===== config.mk =====
export PLATFORM = ihp-sg13g2
export DESIGN_NAME = mem_arbiter
export DESIGN_NICKNAME = d
export VERILOG_FILES = /design/src/rtl/mem_arbiter_pkg.sv /design/src/rtl/mem_arbiter.sv
export SDC_FILE = /design/constraint.sdc
export NUM_CORES = 1
export LEC_CHECK = 0
export CAP_MARGIN = 40
export CORE_UTILIZATION = 35
export CTS_BUF_LIST = sg13g2_buf_2
export DETAILED_ROUTE_END_ITERATION = 12
export DONT_BUFFER_PORTS = 1
export GPL_ROUTABILITY_DRIVEN = 1
export HOLD_SLACK_MARGIN = 0.06
export PLACE_DENSITY = 0.48
export SETUP_SLACK_MARGIN = 0.02
export SYNTH_ARGS = -nofsm -noshare
export SYNTH_HDL_FRONTEND = slang
export SYNTH_SLANG_ARGS = --single-unit

===== constraint.sdc =====
create_clock -name clk_i -period 1.1 [get_ports clk_i]
set_input_delay 0.11 -clock clk_i [delete_from_list [all_inputs] [get_ports clk_i]]
set_output_delay 0.11 -clock clk_i [all_outputs]
set_load 0.03 [all_outputs]

===== src/rtl/mem_arbiter_pkg.sv =====
// Shared definitions for the instruction/data memory arbiter.
package mem_arbiter_pkg;

  typedef enum logic [1:0] {
    IDLE  = 2'd0,
    ISSUE = 2'd1,
    WAIT  = 2'd2,
    DONE  = 2'd3
  } state_t;

  // RISC-V canonical NOP (addi x0, x0, 0); fetch data presented after reset.
  localparam logic [31:0] NOP_INSN        = 32'h0000_0013;
  localparam int unsigned LATENCY_DEFAULT = 2;
  localparam int unsigned CNT_W           = 3;

endpackage


===== src/rtl/mem_arbiter.sv =====
// Arbiter sharing one single-port memory between instruction fetch and the
// MEM-stage data port. Data requests win ties; one access in flight at a time.
module mem_arbiter
  import mem_arbiter_pkg::*;
#(
  parameter int unsigned LATENCY = LATENCY_DEFAULT
) (
  input  logic        clk_i,
  input  logic        rst_i,
  input  logic        if_req_i,
  input  logic [31:0] if_addr_i,
  output logic [31:0] if_rdata_o,
  output logic        if_ready_o,
  input  logic        dm_req_i,
  input  logic        dm_we_i,
  input  logic [31:0] dm_addr_i,
  input  logic [31:0] dm_wdata_i,
  output logic [31:0] dm_rdata_o,
  output logic        dm_ready_o,
  output logic        mem_en_o,
  output logic        mem_we_o,
  output logic [29:0] mem_addr_o,
  output logic [31:0] mem_wdata_o,
  input  logic [31:0] mem_rdata_i,
  output logic        stall_o
);

  state_t           state;
  state_t           state_next;
  logic [CNT_W-1:0] cnt;
  logic             owner_dm;
  logic             we_q;

  // Byte-offset bits are deliberately ignored: accesses are word-granular.
  logic unused_addr_bits;
  assign unused_addr_bits = ^{if_addr_i[1:0], dm_addr_i[1:0]};

  // State register.
  always_ff @(posedge clk_i) begin
    if (rst_i) begin
      state <= IDLE;
    end else begin
      state <= state_next;
    end
  end

  // Next-state decode and strobe/handshake outputs.
  always_comb begin
    state_next = state;
    mem_en_o   = 1'b0;
    mem_we_o   = 1'b0;
    if_ready_o = 1'b0;
    dm_ready_o = 1'b0;
    unique case (state)
      IDLE: begin
        if (dm_req_i || if_req_i) begin
          state_next = ISSUE;
        end
      end
      ISSUE: begin
        mem_en_o   = 1'b1;
        mem_we_o   = we_q;
        state_next = WAIT;
      end
      WAIT: begin
        if (cnt == '0) begin
          state_next = DONE;
        end
      end
      DONE: begin
        if_ready_o = ~owner_dm;
        dm_ready_o = owner_dm;
        state_next = IDLE;
      end
      default: state_next = IDLE;
    endcase
    stall_o = (if_req_i & ~if_ready_o) | (dm_req_i & ~dm_ready_o);
  end

  // Grant latch, latency counter and per-requester read-data registers.
  always_ff @(posedge clk_i) begin
    if (rst_i) begin
      cnt         <= '0;
      owner_dm    <= 1'b0;
      we_q        <= 1'b0;
      mem_addr_o  <= '0;
      mem_wdata_o <= '0;
      if_rdata_o  <= NOP_INSN;
      dm_rdata_o  <= '0;
    end else begin
      unique case (state)
        IDLE: begin
          if (dm_req_i) begin
            owner_dm    <= 1'b1;
            we_q        <= dm_we_i;
            mem_addr_o  <= dm_addr_i[31:2];
            mem_wdata_o <= dm_wdata_i;
          end else if (if_req_i) begin
            owner_dm    <= 1'b0;
            we_q        <= 1'b0;
            mem_addr_o  <= if_addr_i[31:2];
          end
        end
        ISSUE: begin
          cnt <= CNT_W'(LATENCY - 1);
        end
        WAIT: begin
          if (cnt == '0) begin
            // Stores pass through the same states but leave read data untouched.
            if (!we_q) begin
              if (owner_dm) begin
                dm_rdata_o <= mem_rdata_i;
              end else begin
                if_rdata_o <= mem_rdata_i;
              end
            end
          end else begin
            cnt <= cnt - 1'b1;
          end
        end
        default: ;
      endcase
    end
  end

endmodule


* Word-level counts from Yosys, hierarchy flattened *
Cells that the tools add are included.

word-level totals
  word-level logic and storage cells = 47
  output and inout port bits = 131
  bits in registers = 133
  bits of input ports = 133

operators by class
  bitwise operators = 7
  reduce and logical (&&, ||, !) cells = 11
  multiplexer cells = 14
  add/subtract/negate cells = 1
  equal/unequal tests = 6

operator list
  kind                                                                    number
  30-bit two-way mux                                                      2
  2-bit one-hot mux with 4 select lines                                   1
  2-bit AND reduction                                                     4
  4-bit AND reduction                                                     2
  1-bit two-way mux                                                       7
  2-bit != test (second input constant)                                   3
  3-bit one-hot mux with 2 select lines                                   1
  2-bit equality test (second input constant)                             2
  2-bit two-way mux                                                       2
  1-bit NOT                                                               4
  2-bit nonzero test                                                      2
  3-bit logical NOT                                                       1
  3-bit two-way mux                                                       1
  3-bit by 1-bit subtractor with 3-bit output (second input constant)     1
  1-bit bitwise AND                                                       2
  2-bit by 1-bit equality test with 1-bit output (second input constant)  1
  2-bit logical NOT                                                       1
  1-bit logical OR                                                        1
  1-bit OR                                                                1

* Longest topological paths before layout *
Gate-level depths: netlist of the first run.

  word-level depth = 5
  depth in mapped cells = 6
  depth with buffers taken out = 3

* Worst setup path before layout of the first run *
OpenSTA, ideal clock, no wires.

  path kind = flip-flop to flip-flop
  start point = register state[0]
  end point = register dm_rdata_o[10]
  setup time = 0.122 ns
  stages on the path, launching flop included = 6
  arrival time = 0.828 ns
  slack = 0.151 ns
  required time = 0.978 ns
  cell sequence = dfrbpq_1 nor3_2 and4_1 buf_8 buf_16 mux2_1

on the way
  cells in the longest elaborated chain, start to end = 2

RTL lines
  element                               line                source
  start: declaration                    mem_arbiter.sv:28   state_t state;
  start signal: assignment              mem_arbiter.sv:43   state <= state_next;
  2-bit equality test                   mem_arbiter.sv:91   unique case (state)
  4-bit AND reduction (no source line)  -
  end signal: assignment                mem_arbiter.sv:112  dm_rdata_o <= mem_rdata_i;
  end: declaration                      mem_arbiter.sv:18   output logic [31:0] dm_rdata_o,

Every way passes these cells.
A chain may end at the register's enable or synchronous reset.

* Final worst setup path of the first run *
  start point = register state[0]
  end point = output mem_we_o

on the way
  cells in the longest elaborated chain, start to end = 2

RTL lines
  element                                         line               source
  2-bit by 1-bit equality test with 1-bit output  mem_arbiter.sv:54  unique case (state)
  1-bit two-way mux                               mem_arbiter.sv:54
  end: declaration                                mem_arbiter.sv:21  output logic mem_we_o,

Every way passes these cells.

==> flow_summary.toml, run 1 <==
[floorplanning]
fp-row-count = 48
n_tap_cell = 0
pin_count = 264
start_util_pct = 35.7
dieArea_sq_mm = 0.0483
die_w_um = 220
dieHeight_um = 220
core_area_sq_mm = 0.0334

[final_layout]
layout-drive-gt1-share_pct = 9.67
n_antenna_cell = 0
utilization_pct = 52.6
fin_nets = 1174
syn2layout_area_growth_pct = 47.4

[worst_setup_path]
required_ps = 990
crit_top_cell = "buf_8"
rr_startpoint = "state[0]"
crit_path_start_kind = "register"
end_kind = "output pin"
path_class = "register to output pin"
path_delay_family = "simple AND/OR/NAND/NOR gates"
arrival_ps = 1110
cp_max_fo = 6
cpPeakStageDelay_ps = 200
critPathSlowestCell = "dfrbpq_2"
cp-startpoint = "state[0]"
cp_cell_sequence = "buf_8 > buf_8 > nor2b_2 > and2_2"
path_buf_inv = 2

[run_status]
violations = "max-fanout violations, negative setup slack"
outcome = "finished with violations"

[clock_tree]
h-tree-depth = 5
cts_inserted_buffers = 49
clkTransAtPathRegs_ps = 50
cts.path.max_buffers = 3
cts_tree = "built"
insertion_delay_ps = 430
clockRootBuffer = "buf_2"
cts_sinks = 133

[pwr]
p_leak_uw = 1.14
sw_frac_of_total_pct = 23.9
p_clk_share_pct = 16.9
p_switching_uw = 2990
p_int_uw = 9520
power_uw = 12500
vdd_ir_drop_max_mv = 9.02
p_comb_share_pct = 19.5
power_frac_seq_pct = 63.5
power_density_mw_per_mm2 = 711

[route]
vias = 5676
wl_um = 30900
ant_nets = 0
drtPass1Iterations = 6
metal2Wirelength_um = 17100
wl_metal4_um = 457
wl_metal3_um = 13300
post_drt_via_cell_ratio = 5.44
drc_errors = 0
post_drt_wl_per_cell_um = 29.6
drt-initial-drc-count = 280

[sta]
setup_viol = 40
fin_crit_sh_pct = 111
holdWs_ps = 157
max_freq_ghz = 0.818
drv_fanout = 3
rsz0062_at_grt = "yes"
setup_ws_ps = -122
hold_violations = 0
finClkSkew_ps = 17.6
worst_pin_slew_ps = 204
slew_headroom_pct = 91.9
slew_viol_final = 0
period_needed_ps = 1220

[yosys]
syn_avg_cell_area_sq_um = 19.3
syn_area_sq_mm = 0.0119
synth_top_area_share_pct = 54.5
synth_mux_area_share_pct = 14.3
yosysSeqAreaShare_pct = 54.5
synth_compound_area_share_pct = 7.93
yosys.area_share.simple_pct = 16.7
ys_top_cells_by_area = "dfrbpq_1 (55%), mux2_1 (14%), nor2b_1 (7.4%)"
ys_types = 28
synth-xor-area-share_pct = 0.122
yosys.area.top_type = "dfrbpq_1"
syn_inst = 619
synth_comb_area_leader = "simple AND/OR/NAND/NOR gates"
synth-seq-cells = 133
synth_warnings = 1

[global_route]
grt_antenna_before_repair = 0
grt_start_max_net_pins = 169
grt.overflow.total = 0
grtUsageTotal_pct = 7.88
grt_pass1_vias = 5602
grt_pass1_wl_um = 43000

[flow_run]
cap_violations = 0

[hold_path]
hold_start = "rst_i"
hold_class = "input port to register"

[placed_design]
port_buffers = 0
place_hpwl_um = 20000
gp_congestion = 0.551
repair_timing:
item	CTS	global route
setup buffers	9	7
resized for setup	36	16
endpoints found under the hold margin	133	70
endpoints found under the setup margin	53	82
hold buffers	163	65
pin swaps	6	2
metal layers:
layer   vias up  GRT usage [%]  share of wire (%)
Metal5        -              0               0.22
Metal4       11              0                1.5
Metal3      109           12.5                 43
Metal2     2604           19.8                 55
Metal1     2952              -                  -
placed cells by master, fill, tap and decap left out:
| cell type | netlist | layout |
|---|---|---|
| nand3b_1 | 1 | 1 |
| nor2_2 | 2 | 2 |
| nor4_1 | 1 | 1 |
| buf_16 | 3 | 12 |
| and2_1 | 3 | 2 |
| xnor2_1 | 1 | 1 |
| nor2_1 | 2 | 2 |
| inv_2 | 1 | 2 |
| nand2b_1 | 1 | 1 |
| nor3_1 | 61 | 58 |
| a21oi_1 | 68 | 68 |
| nand3_1 | 37 | 37 |
| or2_1 | 8 | 8 |
| nor3_2 | 1 | 4 |
| a22oi_1 | 2 | 2 |
| dlygate4sd3_1 | 0 | 226 |
| o21ai_1 | 34 | 34 |
| or3_1 | 1 | 1 |
| inv_4 | 0 | 2 |
| inv_1 | 5 | 7 |
| and2_2 | 0 | 1 |
| nor2b_1 | 97 | 96 |
| tiehi | 1 | 133 |
| buf_2 | 28 | 61 |
| dfrbpq_1 | 133 | 131 |
| buf_8 | 4 | 11 |
| nor2b_2 | 0 | 1 |
| buf_4 | 6 | 2 |
| dfrbpq_2 | 0 | 2 |
| mux2_1 | 94 | 94 |
| nand2_1 | 2 | 2 |
| and4_2 | 0 | 1 |
| buf_1 | 21 | 38 |
worst reg2reg max path: cells and delay by family, from the launching register on:
kind	cells	stage delay, ps
buf+inv	5	460
flops	1	200
simple gates	2	200
mux	1	140
Yosys cell counts:
library cell    n
dfrbpq_1      133
nand2b_1        1
and2_1          3
nand2_1         2
inv_1           5
o21ai_1        34
nor3_1         61
mux2_1         94
xnor2_1         1
buf_8           4
nor2_2          2
nor2b_1        97
a21oi_1        68
buf_4           6
tiehi           1
nor2_1          2
and4_1          1
buf_16          3
nand3_1        37
nor4_1          1
inv_2           1
buf_1          21
or3_1           1
or2_1           8
nand3b_1        1
a22oi_1         2
nor3_2          1
buf_2          28
power by group through the flow:
stage          Clock (uW)  Sequential, uW  Combinational, uW
2_1_floorplan           0            7890               1340
3_3_place_gp            0            8050               1580
3_5_place_dp            0            8060               1620
4_1_cts              2180            7960               2110
5_1_grt              2430            7980               2640
6_report             2120            7950               2440
metrics by stage:
stage	setup slack [ps]	TNS, ps	instances	area [sq um]
floorplan	151	0	751	12900
global placement	-15.2	-164	747	12800
detailed placement	-23.3	-231	747	12800
CTS	-128	-653	973	16300
global route	-252	-6180	1044	17600
finish	-122	-890	1044	17600
kinds of logic (layout without fill, tap and decap cells):
kind of cell / count (synthesis) / count (layout)
buf+inv: 68 / 361
xor+xnor: 1 / 1
other cells: 1 / 133
compound gates: 104 / 104
mux: 94 / 94
simple gates: 218 / 218
flops: 133 / 133
sequential cells by signal, summed over array words and instances, names as in the netlist:
name / cells
cnt: 3
dm_rdata_o: 32
if_rdata_o: 32
mem_addr_o: 30
mem_wdata_o: 32
owner_dm: 1
state: 2
we_q: 1
path summary, 6_finish.rpt:
path                         end  slack [ps]  cells after the start
setup / recovery        mem_we_o        -120                      4
hold / removal          state[1]         160                      2
setup reg to reg  if_rdata_o[22]         -40                      8
hold reg to reg           cnt[1]         360                      2
area by class of cell:
class | instances | area (sq um)
Fill cell | 1821 | 15800
Sequential cell | 133 | 6520
Timing Repair Buffer | 301 | 4910
Multi-Input combinational cell | 417 | 4690
Tie cell | 133 | 965
Clock buffer | 49 | 445
Inverter | 6 | 47.2
Clock inverter | 5 | 27.2
No activity file was read; power rests on OpenSTA's default activity.
==> run 2, diff against run 1 <==
--- a/config.mk
+++ b/config.mk
@@ -13,7 +13,6 @@
 export GPL_ROUTABILITY_DRIVEN = 1
 export HOLD_SLACK_MARGIN = 0.06
 export PLACE_DENSITY = 0.48
-export SETUP_SLACK_MARGIN = 0.02
 export SYNTH_ARGS = -nofsm -noshare
 export SYNTH_HDL_FRONTEND = slang
 export SYNTH_SLANG_ARGS = --single-unit
==> run 2 against run 1 <==
Against the previous run: the flow still finishes with violations (max-fanout violations, negative setup slack); highest routed layer unchanged; via count about the same; die area unchanged; clock skew decreased by 0.62 ps; flip-flop and latch count unchanged; core utilization decreased by 0.081 points; sequential share of layout area increased by 0.057 points; largest cell class unchanged; register-to-register slack about the same; clock power about the same; power about the same; largest power group unchanged.
==> flow_summary.toml, run 2 (synthesis results as in run 1) <==
[route]
post_drt_wl_per_cell_um = 29.4
drc_errors = 0
wl_metal4_um = 458
wl_um = 30700
post_drt_via_cell_ratio = 5.43
drt-initial-drc-count = 280
drtPass1Iterations = 4
metal2Wirelength_um = 17000
wl_metal3_um = 13200
ant_nets = 0
vias = 5677

[floorplanning]
fp-row-count = 48
dieArea_sq_mm = 0.0483
start_util_pct = 35.7
dieHeight_um = 220
n_tap_cell = 0
die_w_um = 220
pin_count = 264
core_area_sq_mm = 0.0334

[worst_setup_path]
path_class = "register to output pin"
r2r_cells = 8
rr_startpoint = "state[0]"
crit_path_start_kind = "register"
r2r_slack_ps = -40
path_buf_inv = 2
required_ps = 990
cpPeakStageDelay_ps = 200
crit_top_cell = "buf_8"
cp_cell_sequence = "buf_8 > buf_8 > nor2b_2 > and2_2"
critPathSlowestCell = "dfrbpq_2"
reg2reg_to = "if_rdata_o[22]"
end_kind = "output pin"
path_delay_family = "simple AND/OR/NAND/NOR gates"
cp_max_fo = 6
arrival_ps = 1110

[sta]
slew_viol_final = 0
setup_viol = 51
rsz0062_at_grt = "yes"
worst_pin_slew_ps = 196
period_needed_ps = 1220
slew_headroom_pct = 92.2
fin_crit_sh_pct = 111
drv_fanout = 3
finClkSkew_ps = 17.0
setup_ws_ps = -123
hold_violations = 0
max_freq_ghz = 0.818

[global_route]
grt_pass1_vias = 5601
grt_start_max_net_pins = 169
grt_antenna_before_repair = 0
grt_pass1_wl_um = 43000
grt.overflow.total = 0
grtUsageTotal_pct = 7.87

[hold_path]
holdPathEnd = "state[1]"
hold_class = "input port to register"
hold_start = "rst_i"
min_path_cells = 2

[clock_tree]
clkTransAtPathRegs_ps = 50
cts_tree = "built"
h-tree-depth = 5
cts_inserted_buffers = 49
insertion_delay_ps = 430
cts_sinks = 133
cts.path.max_buffers = 3
clockRootBuffer = "buf_2"

[final_layout]
nFillCells = 1827
final_common_cell = "dlygate4sd3_1"
final_cell_mix = "dlygate4sd3_1 (226), tiehi (133), dfrbpq_1 (131), nor2b_1 (96), mux2_1 (94)"
fin_nets = 1176
postLayoutCellArea_sq_mm = 0.0176
top_regs = "dm_rdata_o x32, if_rdata_o x32, mem_wdata_o x32"
utilization_pct = 52.6
n_antenna_cell = 0
layout-drive-gt1-share_pct = 9.46
syn2layout_area_growth_pct = 47.2

[placed_design]
gp_congestion = 0.551
placed_cell_area_sq_mm = 0.0128
port_buffers = 0
place_hpwl_um = 20000

[run_status]
violations = "max-fanout violations, negative setup slack"
outcome = "finished with violations"

[pwr]
power_uw = 12500
vdd_ir_drop_max_mv = 9.08
power_density_mw_per_mm2 = 711
p_leak_uw = 1.14

[flow_run]
cap_violations = 0
-- run 2: layout make-up --
cell class              instances  area, sq um  area share (%)
repair buffers                303         4900            27.9
clock buffers                  49          445            2.53
multi-input cells             417         4680            26.6
clock inverters                 5         27.2           0.155
flip-flops and latches        133         6520            37.1
inverters                       6         47.2           0.268
tie cells                     133          965            5.49
-- run 2: worst max path at each step --
| stage | start | end | slack (ps) | cells past startpoint |
|---|---|---|---|---|
| CTS | state[0] | mem_we_o | -130 | 4 |
| floorplan | state[0] | dm_rdata_o[10] | 150 | 5 |
| global placement | owner_dm | if_rdata_o[22] | -20 | 6 |
| global route | state[0] | stall_o | -250 | 4 |
| detailed placement | owner_dm | if_rdata_o[28] | -20 | 6 |
| finish | state[0] | mem_we_o | -120 | 4 |
-- run 2: stage by stage --
step | hold slack, ps | worst slack [ps] | instances | setup TNS [ps]
CTS | -228 | -128 | 972 | -631
finish | 164 | -123 | 1046 | -1290
global placement | 228 | -15.2 | 747 | -164
global route | 87.9 | -252 | 1046 | -6290
detailed placement | 229 | -23.3 | 747 | -231
floorplan | 224 | 151 | 751 | 0
-- run 2: layer usage --
metal,GRT usage (%),part of all wire [%],vias up
Metal5,0,0.065,-
Metal4,0,1.5,2
Metal3,12.4,43,109
Metal2,19.8,55,2608
Metal1,-,-,2958
-- run 2: what timing repair did --
action                     in CTS  in global routing
hold buffers                  163                 65
pin swaps                       6                  2
setup buffers                   8                 10
setup endpoints to repair      35                 72
resized for setup              34                 14
hold endpoints to repair      133                 70
-- run 2: power breakdown --
| group | internal [uW] | switching (uW) |
|---|---|---|
| Sequential | 7210 | 744 |
| Clock | 888 | 1220 |
| Combinational | 1420 | 1010 |
==> run 3, diff against run 2 <==
--- a/config.mk
+++ b/config.mk
@@ -13,6 +13,7 @@
 export GPL_ROUTABILITY_DRIVEN = 1
 export HOLD_SLACK_MARGIN = 0.06
 export PLACE_DENSITY = 0.48
+export SETUP_SLACK_MARGIN = 0.05
 export SYNTH_ARGS = -nofsm -noshare
 export SYNTH_HDL_FRONTEND = slang
 export SYNTH_SLANG_ARGS = --single-unit
==> run 3 against run 2 <==
Against the previous run: the run still ends with max-fanout violations, negative setup slack unresolved; via count fell by 0.25%; power rose by 0.55%; first-iteration DRC count rose by 4.3%; maximum frequency fell by 0.15%; routed wire length rose by 0.41%; die area did not move; non-clock buffer count rose by 5; hold slack got worse by 23 ps; final cell count rose by 0.48%; critical path type unchanged.
==> flow_summary.toml, run 3 (synthesis results as in run 1) <==
[run_status]
outcome = "finished with violations"
violations = "max-fanout violations, negative setup slack"

[sta]
period_needed_ps = 1220
fin_crit_sh_pct = 111
setup_viol = 37
setup_ws_ps = -125
max_freq_ghz = 0.817
slew_viol_final = 0
worst_pin_slew_ps = 203
slew_headroom_pct = 91.9
rsz0062_at_grt = "yes"
finClkSkew_ps = 14.0
hold_violations = 0
drv_fanout = 3

[final_layout]
nFillCells = 1825
register_area_sq_mm = 0.00652
multi_input_area_sq_mm = 0.00470
top_regs = "dm_rdata_o x32, if_rdata_o x32, mem_wdata_o x32"
final_common_cell = "dlygate4sd3_1"
n_antenna_cell = 0
syn2layout_area_growth_pct = 47.9
stdcell_count = 1051
layout-drive-gt1-share_pct = 10.1
fin_nets = 1181
final_cell_mix = "dlygate4sd3_1 (223), tiehi (133), dfrbpq_1 (131), nor2b_1 (96), mux2_1 (94)"

[pwr]
vdd_ir_drop_max_mv = 7.96
p_leak_uw = 1.13
power_density_mw_per_mm2 = 712

[worst_setup_path]
end_kind = "output pin"
cpPeakStageDelay_ps = 200
crit_path_start_kind = "register"
path_class = "register to output pin"
arrival_ps = 1110
required_ps = 990
crit_top_cell = "buf_8"
critPathSlowestCell = "dfrbpq_2"
cp_max_fo = 6
cp_cell_sequence = "buf_8 > buf_8 > nor2b_2 > and2_2"

[placed_design]
place_ws_ps = -23.3
place_hpwl_um = 20000
gp_congestion = 0.551
dp.cells = 747
port_buffers = 0

[route]
vias = 5663
drtPass1Iterations = 4
drc_errors = 0
drt-initial-drc-count = 292
post_drt_wl_per_cell_um = 29.3
post_drt_via_cell_ratio = 5.39
ant_nets = 0
wl_um = 30800

[floorplanning]
pin_count = 264
n_tap_cell = 0
dieHeight_um = 220
start_util_pct = 35.7
dieArea_sq_mm = 0.0483
die_w_um = 220
core_area_sq_mm = 0.0334
fp-row-count = 48

[clock_tree]
cts_inserted_buffers = 49
cts_sinks = 133
clkTransAtPathRegs_ps = 60
h-tree-depth = 5
insertion_delay_ps = 430
clockRootBuffer = "buf_2"
cts.path.max_buffers = 3
cts_tree = "built"

[global_route]
grt_start_max_net_pins = 169
grt_pass1_vias = 5593
grt.overflow.total = 0
grt_antenna_before_repair = 0
grtUsageTotal_pct = 7.84
grt_pass1_wl_um = 42800

[flow_run]
cap_violations = 0

[hold_path]
hold_class = "input port to register"
-- run 3: cell types whose count changed in the layout (fill, tap and decap cells not counted), sizes merged --
cell         change
buf              +8
dlygate4sd3      -3
-- run 3: layer usage --
layer	vias to the layer above	GRT usage, %	wire length (um)
Metal5	-	0	20
Metal4	2	0	363
Metal3	71	12.4	13300
Metal2	2620	19.7	17100
Metal1	2970	-	-
-- run 3: repair_timing --
item / 4_1_cts / 5_1_grt
endpoints found under the hold margin: 133 / 73
hold buffers: 160 / 65
pin swaps: 6 / 2
gates resized for setup: 39 / 19
setup buffers: 11 / 15
setup endpoints to repair: 80 / 97
-- run 3: final cells by class --
cell class	instances	area share, %
Inverter	6	0.267
Sequential cell	133	36.9
Timing Repair Buffer	308	28.0
Clock buffer	49	2.52
Multi-Input combinational cell	417	26.6
Clock inverter	5	0.154
Tie cell	133	5.47
-- run 3: where the power goes --
part	switching (uW)	internal, uW
clock network	1220	888
registers	743	7210
logic	1040	1470
total	3000	9560
-- run 3: worst max-delay path, delay by kind of cell (launching register included) --
kind | cells | cell delay, ps
buffers and inverters | 2 | 150
flip-flops | 1 | 200
AND/OR/NAND/NOR | 2 | 340
-- run 3: worst paths after layout --
path                  from        endpoint  slack [ps]  depth (start not counted)
setup reg to reg  state[0]  if_rdata_o[22]         -40                          8
hold reg to reg     cnt[2]          cnt[1]         360                          2
setup / recovery  state[0]        mem_we_o        -120                          4
hold / removal       rst_i        state[1]         140                          2
-- run 3: per-stage QoR --
step	util (%)	TNS [ps]	cell area, sq um	power [uW]	hold slack (ps)
floorplan	-	0	12900	9220	224
global placement	38.3	-164	12800	9630	228
detailed placement	38.3	-231	12800	9680	229
CTS	48.7	-654	16300	12300	-228
global route	52.8	-6670	17700	13100	87.9
finish	52.8	-921	17700	12600	142
